## config.mk

```make
export PLATFORM = asap7
export DESIGN_NAME = t2c_maze_env
export DESIGN_NICKNAME = d
export VERILOG_FILES = /design/src/rtl/t2c_maze_env.sv
export SDC_FILE = /design/constraint.sdc
export NUM_CORES = 1
export LEC_CHECK = 0
export ABC_CLOCK_PERIOD_IN_PS = 1040
export BUFFER_PORTS_ARGS = -buffer_cell BUFx2_ASAP7_75t_R
export CORE_MARGIN = 1.2
export CORE_UTILIZATION = 25
export CORNER = BC
export CTS_CLUSTER_SIZE = 25
export DETAILED_ROUTE_END_ITERATION = 8
export SKIP_LAST_GASP = 1
export SYNTH_ARGS = -nofsm -noshare
export SYNTH_HDL_FRONTEND = slang
export SYNTH_SLANG_ARGS = --single-unit
```

## constraint.sdc

```tcl
# times in ps, capacitances in fF
create_clock -name clk -period 1040 [get_ports clk]
set_clock_uncertainty 15 [all_clocks]
set_input_delay 52 -clock clk [delete_from_list [all_inputs] [get_ports clk]]
set_output_delay 52 -clock clk [all_outputs]
set_load 5 [all_outputs]
```

## src/rtl/t2c_maze_env.sv

```systemverilog
// Maze-side responder for the MazeSolver bot: wall map, bot pose tracking,
// wall sensors and run status/event counters.
module t2c_maze_env #(
    parameter int ROWS    = 9,
    parameter int COLS    = 9,
    parameter int START_X = 4,
    parameter int START_Y = 8,
    parameter int EXIT_X  = 4,
    parameter int EXIT_Y  = 0
) (
    input  logic        clk,
    input  logic        rst,
    input  logic        cfg_we,
    input  logic [6:0]  cfg_addr,
    input  logic [3:0]  cfg_walls,
    input  logic        cfg_start,
    input  logic [2:0]  move,
    output logic        left,
    output logic        mid,
    output logic        right,
    output logic [3:0]  pos_x,
    output logic [3:0]  pos_y,
    output logic [1:0]  heading,
    output logic        running,
    output logic        exit_reached,
    output logic        crash,
    output logic        bad_cmd,
    output logic [15:0] step_count,
    output logic [3:0]  deadend_count
);

    localparam int CELLS = ROWS * COLS;

    localparam logic [2:0] MV_STOP = 3'd0;
    localparam logic [2:0] MV_FWD  = 3'd1;
    localparam logic [2:0] MV_LEFT = 3'd2;
    localparam logic [2:0] MV_RGT  = 3'd3;
    localparam logic [2:0] MV_UTRN = 3'd4;

    localparam logic [1:0] DIR_N = 2'd0;
    localparam logic [1:0] DIR_E = 2'd1;
    localparam logic [1:0] DIR_S = 2'd2;
    localparam logic [1:0] DIR_W = 2'd3;

    typedef enum logic [1:0] {
        S_LOAD,
        S_RUN,
        S_DONE,
        S_FAULT
    } state_t;

    function automatic logic [6:0] cell_idx(logic [3:0] x, logic [3:0] y);
        return 7'(y) * 7'(COLS) + 7'(x);
    endfunction

    // Walls are packed {N,E,S,W}, so direction d lives at bit 3-d.
    function automatic logic wall_at(logic [3:0] w, logic [1:0] d);
        return w[2'd3 - d];
    endfunction

    logic [3:0] wall_mem [CELLS];

    state_t      state_q, state_d;
    logic [3:0]  x_q, x_d;
    logic [3:0]  y_q, y_d;
    logic [1:0]  hd_q, hd_d;
    logic        exit_q, exit_d;
    logic        crash_q, crash_d;
    logic        bad_q, bad_d;
    logic [15:0] steps_q, steps_d;
    logic [3:0]  dead_q, dead_d;

    logic [3:0]  cur_walls;
    logic [3:0]  tgt_walls;
    logic [6:0]  cur_idx;
    logic [6:0]  tgt_idx;
    logic [1:0]  tgt_dir;
    logic [3:0]  nx;
    logic [3:0]  ny;
    logic        off_grid;
    logic        blocked;
    logic        we_ok;

    assign we_ok = cfg_we && (state_q == S_LOAD) && (32'(cfg_addr) < CELLS);

    always_ff @(posedge clk) begin
        if (we_ok) begin
            wall_mem[cfg_addr] <= cfg_walls;
        end
    end

    always_comb begin
        tgt_dir = hd_q;
        unique case (move)
            MV_LEFT: tgt_dir = hd_q - 2'd1;
            MV_RGT:  tgt_dir = hd_q + 2'd1;
            MV_UTRN: tgt_dir = hd_q + 2'd2;
            default: tgt_dir = hd_q;
        endcase
    end

    always_comb begin
        nx       = x_q;
        ny       = y_q;
        off_grid = 1'b0;
        unique case (tgt_dir)
            DIR_N: begin
                ny       = y_q - 4'd1;
                off_grid = (y_q == 4'd0);
            end
            DIR_E: begin
                nx       = x_q + 4'd1;
                off_grid = (32'(x_q) == COLS - 1);
            end
            DIR_S: begin
                ny       = y_q + 4'd1;
                off_grid = (32'(y_q) == ROWS - 1);
            end
            DIR_W: begin
                nx       = x_q - 4'd1;
                off_grid = (x_q == 4'd0);
            end
            default: ;
        endcase
    end

    // Off-grid targets fall back to the current cell to keep the read in range.
    assign cur_idx   = cell_idx(x_q, y_q);
    assign tgt_idx   = off_grid ? cur_idx : cell_idx(nx, ny);
    assign cur_walls = wall_mem[cur_idx];
    assign tgt_walls = wall_mem[tgt_idx];
    assign blocked   = off_grid || wall_at(cur_walls, tgt_dir);

    always_comb begin
        state_d = state_q;
        x_d     = x_q;
        y_d     = y_q;
        hd_d    = hd_q;
        exit_d  = exit_q;
        crash_d = crash_q;
        bad_d   = bad_q;
        steps_d = steps_q;
        dead_d  = dead_q;
        unique case (state_q)
            S_LOAD: begin
                if (cfg_start) begin
                    state_d = S_RUN;
                    x_d     = 4'(START_X);
                    y_d     = 4'(START_Y);
                    hd_d    = DIR_N;
                    steps_d = 16'd0;
                    dead_d  = 4'd0;
                end
            end
            S_RUN: begin
                if (move > MV_UTRN) begin
                    bad_d   = 1'b1;
                    state_d = S_FAULT;
                end else if (move != MV_STOP) begin
                    if (blocked) begin
                        crash_d = 1'b1;
                        state_d = S_FAULT;
                    end else begin
                        x_d  = nx;
                        y_d  = ny;
                        hd_d = tgt_dir;
                        if (steps_q != 16'hFFFF) begin
                            steps_d = steps_q + 16'd1;
                        end
                        if (($countones(tgt_walls) == 3) && (dead_q != 4'hF)) begin
                            dead_d = dead_q + 4'd1;
                        end
                        if ((32'(nx) == EXIT_X) && (32'(ny) == EXIT_Y)) begin
                            exit_d  = 1'b1;
                            state_d = S_DONE;
                        end
                    end
                end
            end
            default: ;
        endcase
    end

    always_ff @(posedge clk) begin
        if (rst) begin
            state_q <= S_LOAD;
            x_q     <= 4'(START_X);
            y_q     <= 4'(START_Y);
            hd_q    <= DIR_N;
            exit_q  <= 1'b0;
            crash_q <= 1'b0;
            bad_q   <= 1'b0;
            steps_q <= 16'd0;
            dead_q  <= 4'd0;
        end else begin
            state_q <= state_d;
            x_q     <= x_d;
            y_q     <= y_d;
            hd_q    <= hd_d;
            exit_q  <= exit_d;
            crash_q <= crash_d;
            bad_q   <= bad_d;
            steps_q <= steps_d;
            dead_q  <= dead_d;
        end
    end

    assign mid           = wall_at(cur_walls, hd_q);
    assign right         = wall_at(cur_walls, hd_q + 2'd1);
    assign left          = wall_at(cur_walls, hd_q + 2'd3);
    assign pos_x         = x_q;
    assign pos_y         = y_q;
    assign heading       = hd_q;
    assign running       = (state_q == S_RUN);
    assign exit_reached  = exit_q;
    assign crash         = crash_q;
    assign bad_cmd       = bad_q;
    assign step_count    = steps_q;
    assign deadend_count = dead_q;

endmodule

```

---- After elaboration in Yosys (flattened, before gate mapping) ----
Memory sizes are Yosys's and may differ from the RTL's.
Cells that the tools add are included.
W data, S select, Z words.
word-level totals
  word-level logic and storage cells ...... 127
  memories ................................ 1
  output and inout bits ................... 37
  bits of input ports ..................... 18
  bits in writable memories ............... 324
  register bits after elaboration ......... 35
memories
  name      depth  width  read ports  clocked after memory_dff  wr ports  line  RTL
  wall_mem  81     4      2           0                         1         61    logic [3:0] wall_mem [CELLS];
operators by class
  reduce and logical (&&, ||, !) cells .... 19
  add/sub/neg operators ................... 19
  equal/unequal tests ..................... 21
  $mul .................................... 2
  multiplexer cells ....................... 48
  bitwise operators ....................... 2
  order comparisons ....................... 6
operator list
  cell                     number
  $mux W16                 5
  $mux W4                  13
  $pmux W4 S2              5
  $pmux W16 S2             1
  $mux W2                  9
  $add A16 B1 Y16 const B  1
  $ne A16 B16 Y1 const B   1
  $add A7 B4 Y7            2
  $mul A4 B4 Y7 const B    2
  $add A4 B1 Y4 const B    3
  $logic_not A4 Y1         3
  $lt A2 B3 Y1 const B     4
  $reduce_and A6 Y1        2
  $reduce_and A5 Y1        2
  $eq A3 B2 Y1 const B     3
  $bmux W1 S2              4
  $eq A4 B4 Y1 const B     2
  $pmux W2 S2              2
  $reduce_and A4 Y1        2
  $sub A2 B2 Y2 const A    4
  $sub A4 B1 Y4 const B    2
  $lt A7 B7 Y1 const B     1
  $mux W7                  1
  $mux W1                  6
  24 further kinds         37

---- Longest topological paths before layout ----
An unclocked memory read counts as a cell.
  depth in word-level cells ............... 17
  gate-level depth with buffers ........... 27
  depth with buffers taken out ............ 24

---- Least setup slack after synthesis ----
No wires, ideal clock.
  path kind ............................... input to register
  from .................................... input port move[2]
  to ...................................... register dead_q[1] (netlist: deadend_count[1])
  required time ........................... 1014.9 ps
  library setup time ...................... 10.1 ps
  stages on the path ...................... 25
  path slack .............................. 424.3 ps
  path buffers ............................ 3
  arrival time ............................ 590.7 ps
  path through ............................ BUFx6f > OR3x1 > BUFx3 > AND2x2 > NAND2x1 > INVx1 > FAx1 > XOR2x2 > INVx1 > OR3x1 > AOI22x1 > FAx1 > INVx1 > FAx1 > AO21x1 > BUFx2 > AND2x2 > AO33x2 > OAI21x1 > AND4x1 > AO221x1 > AND5x1 > AOI21x1 > AO32x1 > AO33x2
between the ends
  longest elaborated chain between the ends .. 14
  elaborated cells between the ends (all ways) .. 31
  classes of those cells .................. 5 x add/sub; 1 x mul; 1 x order compare; 11 x eq/ne; 7 x mux; 5 x reduce/logical; 1 x memory
RTL lines
  what                                                     line  RTL
  start, declared                                          17    input logic [2:0] move,
  $eq A3 B3 Y1 / $eq A3 B2 Y1 (equally long branches)      94    unique case (move)
  $pmux W2 S3                                              94
  $eq A2 B2 Y1 / $logic_not A2 Y1 (equally long branches)  106   unique case (tgt_dir)
  $pmux W4 S2                                              106
  $mul A4 B4 Y7                                            53    return 7'(y) * 7'(COLS) + 7'(x);
  $add A7 B4 Y7                                            53
  $mux W7                                                  129   assign tgt_idx = off_grid ? cur_idx : cell_idx(nx, ny);
  $mem_v2 Z81 W4                                           -
  $add A1 B1 Y2 (not written as such)                      170   if (($countones(tgt_walls) == 3) && (dead_q != 4'hF)) begin
  $add A2 B2 Y3 (not written as such)                      170
  $eq A3 B2 Y1                                             170
  $logic_and A1 B1 Y1                                      170
  $ne A2 B1 Y1 (no source line)                            -
  $reduce_and A6 Y1 (no source line) (*)                   -
  end signal, assigned                                     194   dead_q <= 4'd0;
  end signal, assigned                                     204   dead_q <= dead_d;
  end, declared                                            71    logic [3:0] dead_q, dead_d;
Every way passes the cells marked *; elsewhere a longest branch is shown, timed or not. The select of a mux whose other input is x is not followed.
A chain may end at the register's enable or synchronous reset.

---- Worst setup path in the final report ----
  from .................................... register hd_q[0] (netlist: heading[0])
  to ...................................... register dead_q[2] (netlist: deadend_count[2])
between the ends
  longest elaborated chain between the ends .. 14
  elaborated cells between the ends (all ways) .. 27
  classes of those cells .................. 8 x add/sub; 1 x mul; 6 x eq/ne; 7 x mux; 4 x reduce/logical; 1 x memory
RTL lines
  what                                                     line  RTL
  start, declared                                          66    logic [1:0] hd_q, hd_d;
  start signal, assigned                                   189   hd_q <= DIR_N;
  start signal, assigned                                   199   hd_q <= hd_d;
  $add A2 B2 Y2, or another cell as far along              97    MV_UTRN: tgt_dir = hd_q + 2'd2;
  $pmux W2 S3 (*)                                          94
  $eq A2 B2 Y1 / $logic_not A2 Y1 (equally long branches)  106
  $pmux W4 S2                                              106
  $mul A4 B4 Y7                                            53
  $add A7 B4 Y7                                            53
  $mux W7                                                  129
  $mem_v2 Z81 W4                                           -
  $add A1 B1 Y2 (not written as such)                      170
  $add A2 B2 Y3 (not written as such)                      170
  $eq A3 B2 Y1                                             170
  $logic_and A1 B1 Y1                                      170
  $ne A2 B1 Y1 (no source line)                            -
  $reduce_and A6 Y1 (no source line) (*)                   -
Marks and branches as above.

==> flow_summary.json <==
{
  "floorplan.initialDensity_pct": 25.2,
  "grt_max_degree": 127,
  "leakage_nw": 228,
  "synth_cell_types": 48,
  "dpl.hpwl_mm": 6.58,
  "tns_ps": 0,
  "cts.sinks": 359,
  "io_buffers": 54,
  "syn_to_final_growth_pct": 1.21,
  "num_vias": 27900,
  "rsz0062_at_grt": "false",
  "coreArea_sq_mm": 0.00139,
  "insertion_delay_ps": 76,
  "cts_setup_buffers": 0,
  "grt_pass1_wl_mm": 15.0,
  "fmax_ghz": 1.27,
  "worstHoldStart": "move[2]",
  "drtPass1Iterations": 5,
  "vdd_drop_max_v": 0.00274,
  "worst_slew_pin_slew_ps": 275,
  "grt_util_all_layers_pct": 7.61,
  "worstPathRequired_ps": 1092,
  "critical-path-top-delay-family": "simple AND/OR/NAND/NOR gates",
  "synth_area_sq_um": 350,
  "drtIter0Drc": 911,
  "m2_length_mm": 4.16,
  "crit_chain": "OR3x1 -> AND2x2 -> NAND2x1 -> INVx1 -> FAx1 -> XOR2x2 -> INVx1 -> OR3x1 -> AO221x1 -> AO22x1 -> BUFx3 -> NAND2x2 -> BUFx3 -> AOI211x1 -> OA31x2 -> OR3x1 -> AND4x1 -> AO221x1 -> XOR2x2 -> AO211x2 -> AO21x1 -> AO221x1",
  "wl_m3_mm": 4.80,
  "hold_viol": 0,
  "hold_slack_ps": 8.17,
  "post-place-ws_ps": 265,
  "r2r_end": "deadend_count[2]$_SDFFE_PP0P_",
  "crit_slowest_cell": "NAND2x2",
  "synth_flop_cell": "DFFHQNx1",
  "fin_nets": 2693,
  "arrival_ps": 842,
  "syn_avg_cell_area_sq_um": 0.123,
  "worstSetupEndpointType": "flip-flop",
  "yosysSeqAreaShare_pct": 29.9,
  "grt.overflow.total": 0,
  "async_flop_share_pct": 0,
  "min_path_cells": 4,
  "startpoint_type": "flip-flop",
  "worstPathMaxFanout": 50,
  "worstSetupPathType": "reg2reg",
  "seqCellArea_sq_um": 105,
  "rr_startpoint": "heading[0]$_SDFFE_PP0P_",
  "clk_pin_slew_ps": 14,
  "hold_end": "bad_cmd$_SDFFE_PP0P_",
  "htreeDepth": 1,
  "worstRegToRegCells": 22,
  "drc_errors": 0,
  "antenna_cells": 0,
  "ioPinCount": 55,
  "min_path_type": "in2reg",
  "cts_root_buf": "BUFx8",
  "drv_cap": 0,
  "crit_buf_inv": 4,
  "slew_violations": 0,
  "ff2ff_setup_slack_ps": 251,
  "synth_seq_cells": 359,
  "fillCellCount": 5911,
  "drive_gt1_share_pct": 24.1,
  "wl_m4_mm": 1.47,
  "relSlewSlack_pct": 14.1,
  "viasPerCell": 9.23,
  "gp_congestion": 0.604,
  "multi_input_area_sq_um": 221,
  "fin_crit_sh_pct": 75.9,
  "ys_warn_count": 1,
  "clk_path_buf_depth": 3,
  "die_w_microns": 39.8,
  "cts_tree": "built",
  "timing.final.crit_period_ps": 789,
  "rows": 138,
  "die-area_sq_mm": 0.00159,
  "setup-violations-final": 0,
  "synth_cells": 2848,
  "ant_nets": 0,
  "wl_mm": 10.6,
  "p_per_area_mw_per_mm2": 5220,
  "grt_pass1_vias": 23100,
  "outcome": "complete, no violations",
  "syn-num-nets": 2875,
  "max_stage_delay_ps": 99,
  "fin_ws_ps": 251,
  "die_h_microns": 39.8,
  "numCtsBuffers": 20,
  "wl_per_cell_microns": 3.50
}
[cells by family after synthesis]
family,count (synthesis),synth area share (%)
flops,359,29.9
simple gates,1040,26.6
fa+ha+maj,9,0.524
buf+inv,366,7.17
compound gates,1049,34.7
xor+xnor,25,1.15
[worst reg2reg max path: cells and delay by family, from the launching register on]
family / cells / stage delay, ps
DFF: 1 / 67
and+or+nand+nor: 7 / 292
buffers and inverters: 4 / 108
xor gates and xnor gates: 2 / 66
adders and majority gates: 1 / 47
AOI/OAI and AO/OA: 8 / 189
[through the flow]
| stage | cell area [sq um] | power, mW | utilization [%] | std cells |
|---|---|---|---|---|
| CTS | 355 | 1.84 | 25.5 | 3025 |
| floorplan | 350 | 1.33 | - | 2848 |
| global route | 355 | 1.89 | 25.5 | 3025 |
| detailed placement | 346 | 1.44 | 24.8 | 2989 |
| finish | 355 | 1.85 | 25.5 | 3025 |
| global placement | 346 | 1.43 | 24.8 | 2988 |
[layout make-up]
| type | instances | share of cell area [%] |
|---|---|---|
| multi-input cells | 2123 | 62.2 |
| flip-flops and latches | 359 | 29.5 |
| well taps | 346 | 2.85 |
| clock buffers | 30 | 2.26 |
| repair buffers | 83 | 1.95 |
| inverters | 79 | 0.995 |
| clock inverters | 5 | 0.197 |
[power breakdown]
| part | internal (mW) | switching [mW] |
|---|---|---|
| Clock | 0.221 | 0.198 |
| Combinational | 0.349 | 0.392 |
| Sequential | 0.621 | 0.0720 |
| Total | 1.19 | 0.662 |
[cells in the mapped netlist (24+ instances only)]
| cell type | n | area, sq um |
|---|---|---|
| OA222x2 | 30 | 5.25 |
| AND3x1 | 192 | 16.8 |
| AO221x1 | 115 | 16.8 |
| OR3x1 | 79 | 6.91 |
| AOI211x1 | 45 | 7.87 |
| OA211x2 | 100 | 11.7 |
| AO21x1 | 491 | 43.0 |
| NOR2x1 | 289 | 25.3 |
| OA21x2 | 99 | 10.1 |
| DFFHQNx1 | 359 | 105 |
| NAND2x1 | 181 | 15.8 |
| AOI21x1 | 31 | 3.62 |
| BUFx2 | 260 | 19.0 |
| AND4x1 | 59 | 6.02 |
| AO211x2 | 24 | 5.60 |
| INVx1 | 76 | 3.32 |
| OR4x1 | 24 | 2.45 |
| AND2x2 | 174 | 15.2 |
[worst max path at each step]
stage | from | end | slack (ps) | cells after the start
floorplan | move[2] | deadend_count[1]$_SDFFE_PP0P_ | 424 | 25
detailed placement | move[1] | deadend_count[1]$_SDFFE_PP0P_ | 265 | 24
CTS | heading[0]$_SDFFE_PP0P_ | deadend_count[2]$_SDFFE_PP0P_ | 275 | 23
global placement | move[1] | deadend_count[1]$_SDFFE_PP0P_ | 270 | 24
finish | heading[0]$_SDFFE_PP0P_ | deadend_count[2]$_SDFFE_PP0P_ | 251 | 22
global route | heading[0]$_SDFFE_PP0P_ | deadend_count[3]$_SDFFE_PP0P_ | 244 | 23
[what timing repair did]
item,4_1_cts,5_1_grt
endpoints found under the hold margin,13,0
hold buffers,1,0
gates resized for setup,0,0
[flip-flops by register name, indices dropped and copies added, names as in the netlist]
signal / count
deadend_count: 4
bad_cmd: 1
crash: 1
wall_mem: 324
pos_y: 4
state_q: 2
step_count: 16
heading: 2
exit_reached: 1
pos_x: 4
[placed cells by master (no fill, tap or decap), types with 9 or more instances in the layout]
master,n
DFFHQNx1,359
AO21x1,490
XOR2x2,9
OA21x2,99
OR2x2,21
OR3x1,78
NOR2x1,289
OR4x1,24
OA31x2,15
AO22x1,13
OA222x2,30
NAND2x1,180
OAI21x1,16
AOI211x1,45
OA211x2,100
BUFx2,56
INVx1,76
AOI21x1,31
OA22x2,12
AO221x1,113
FAx1,9
AND2x2,174
BUFx3,22
OR5x1,13
AND3x1,192
AND4x1,59
AOI22x1,22
XNOR2x2,15
AO211x2,24
AO32x1,11
BUFx16f,17
[routing by layer]
layer | global-route usage (%) | share of wire, % | vias to the layer above
M7 | 0 | 0 | -
M6 | 0.0272 | 0.038 | 0
M5 | 0.754 | 1.5 | 10
M4 | 2.67 | 14 | 133
M3 | 14.6 | 45 | 2234
M2 | 19.0 | 39 | 15600
M1 | - | - | 9962
Power figures use the tool's default switching activity.
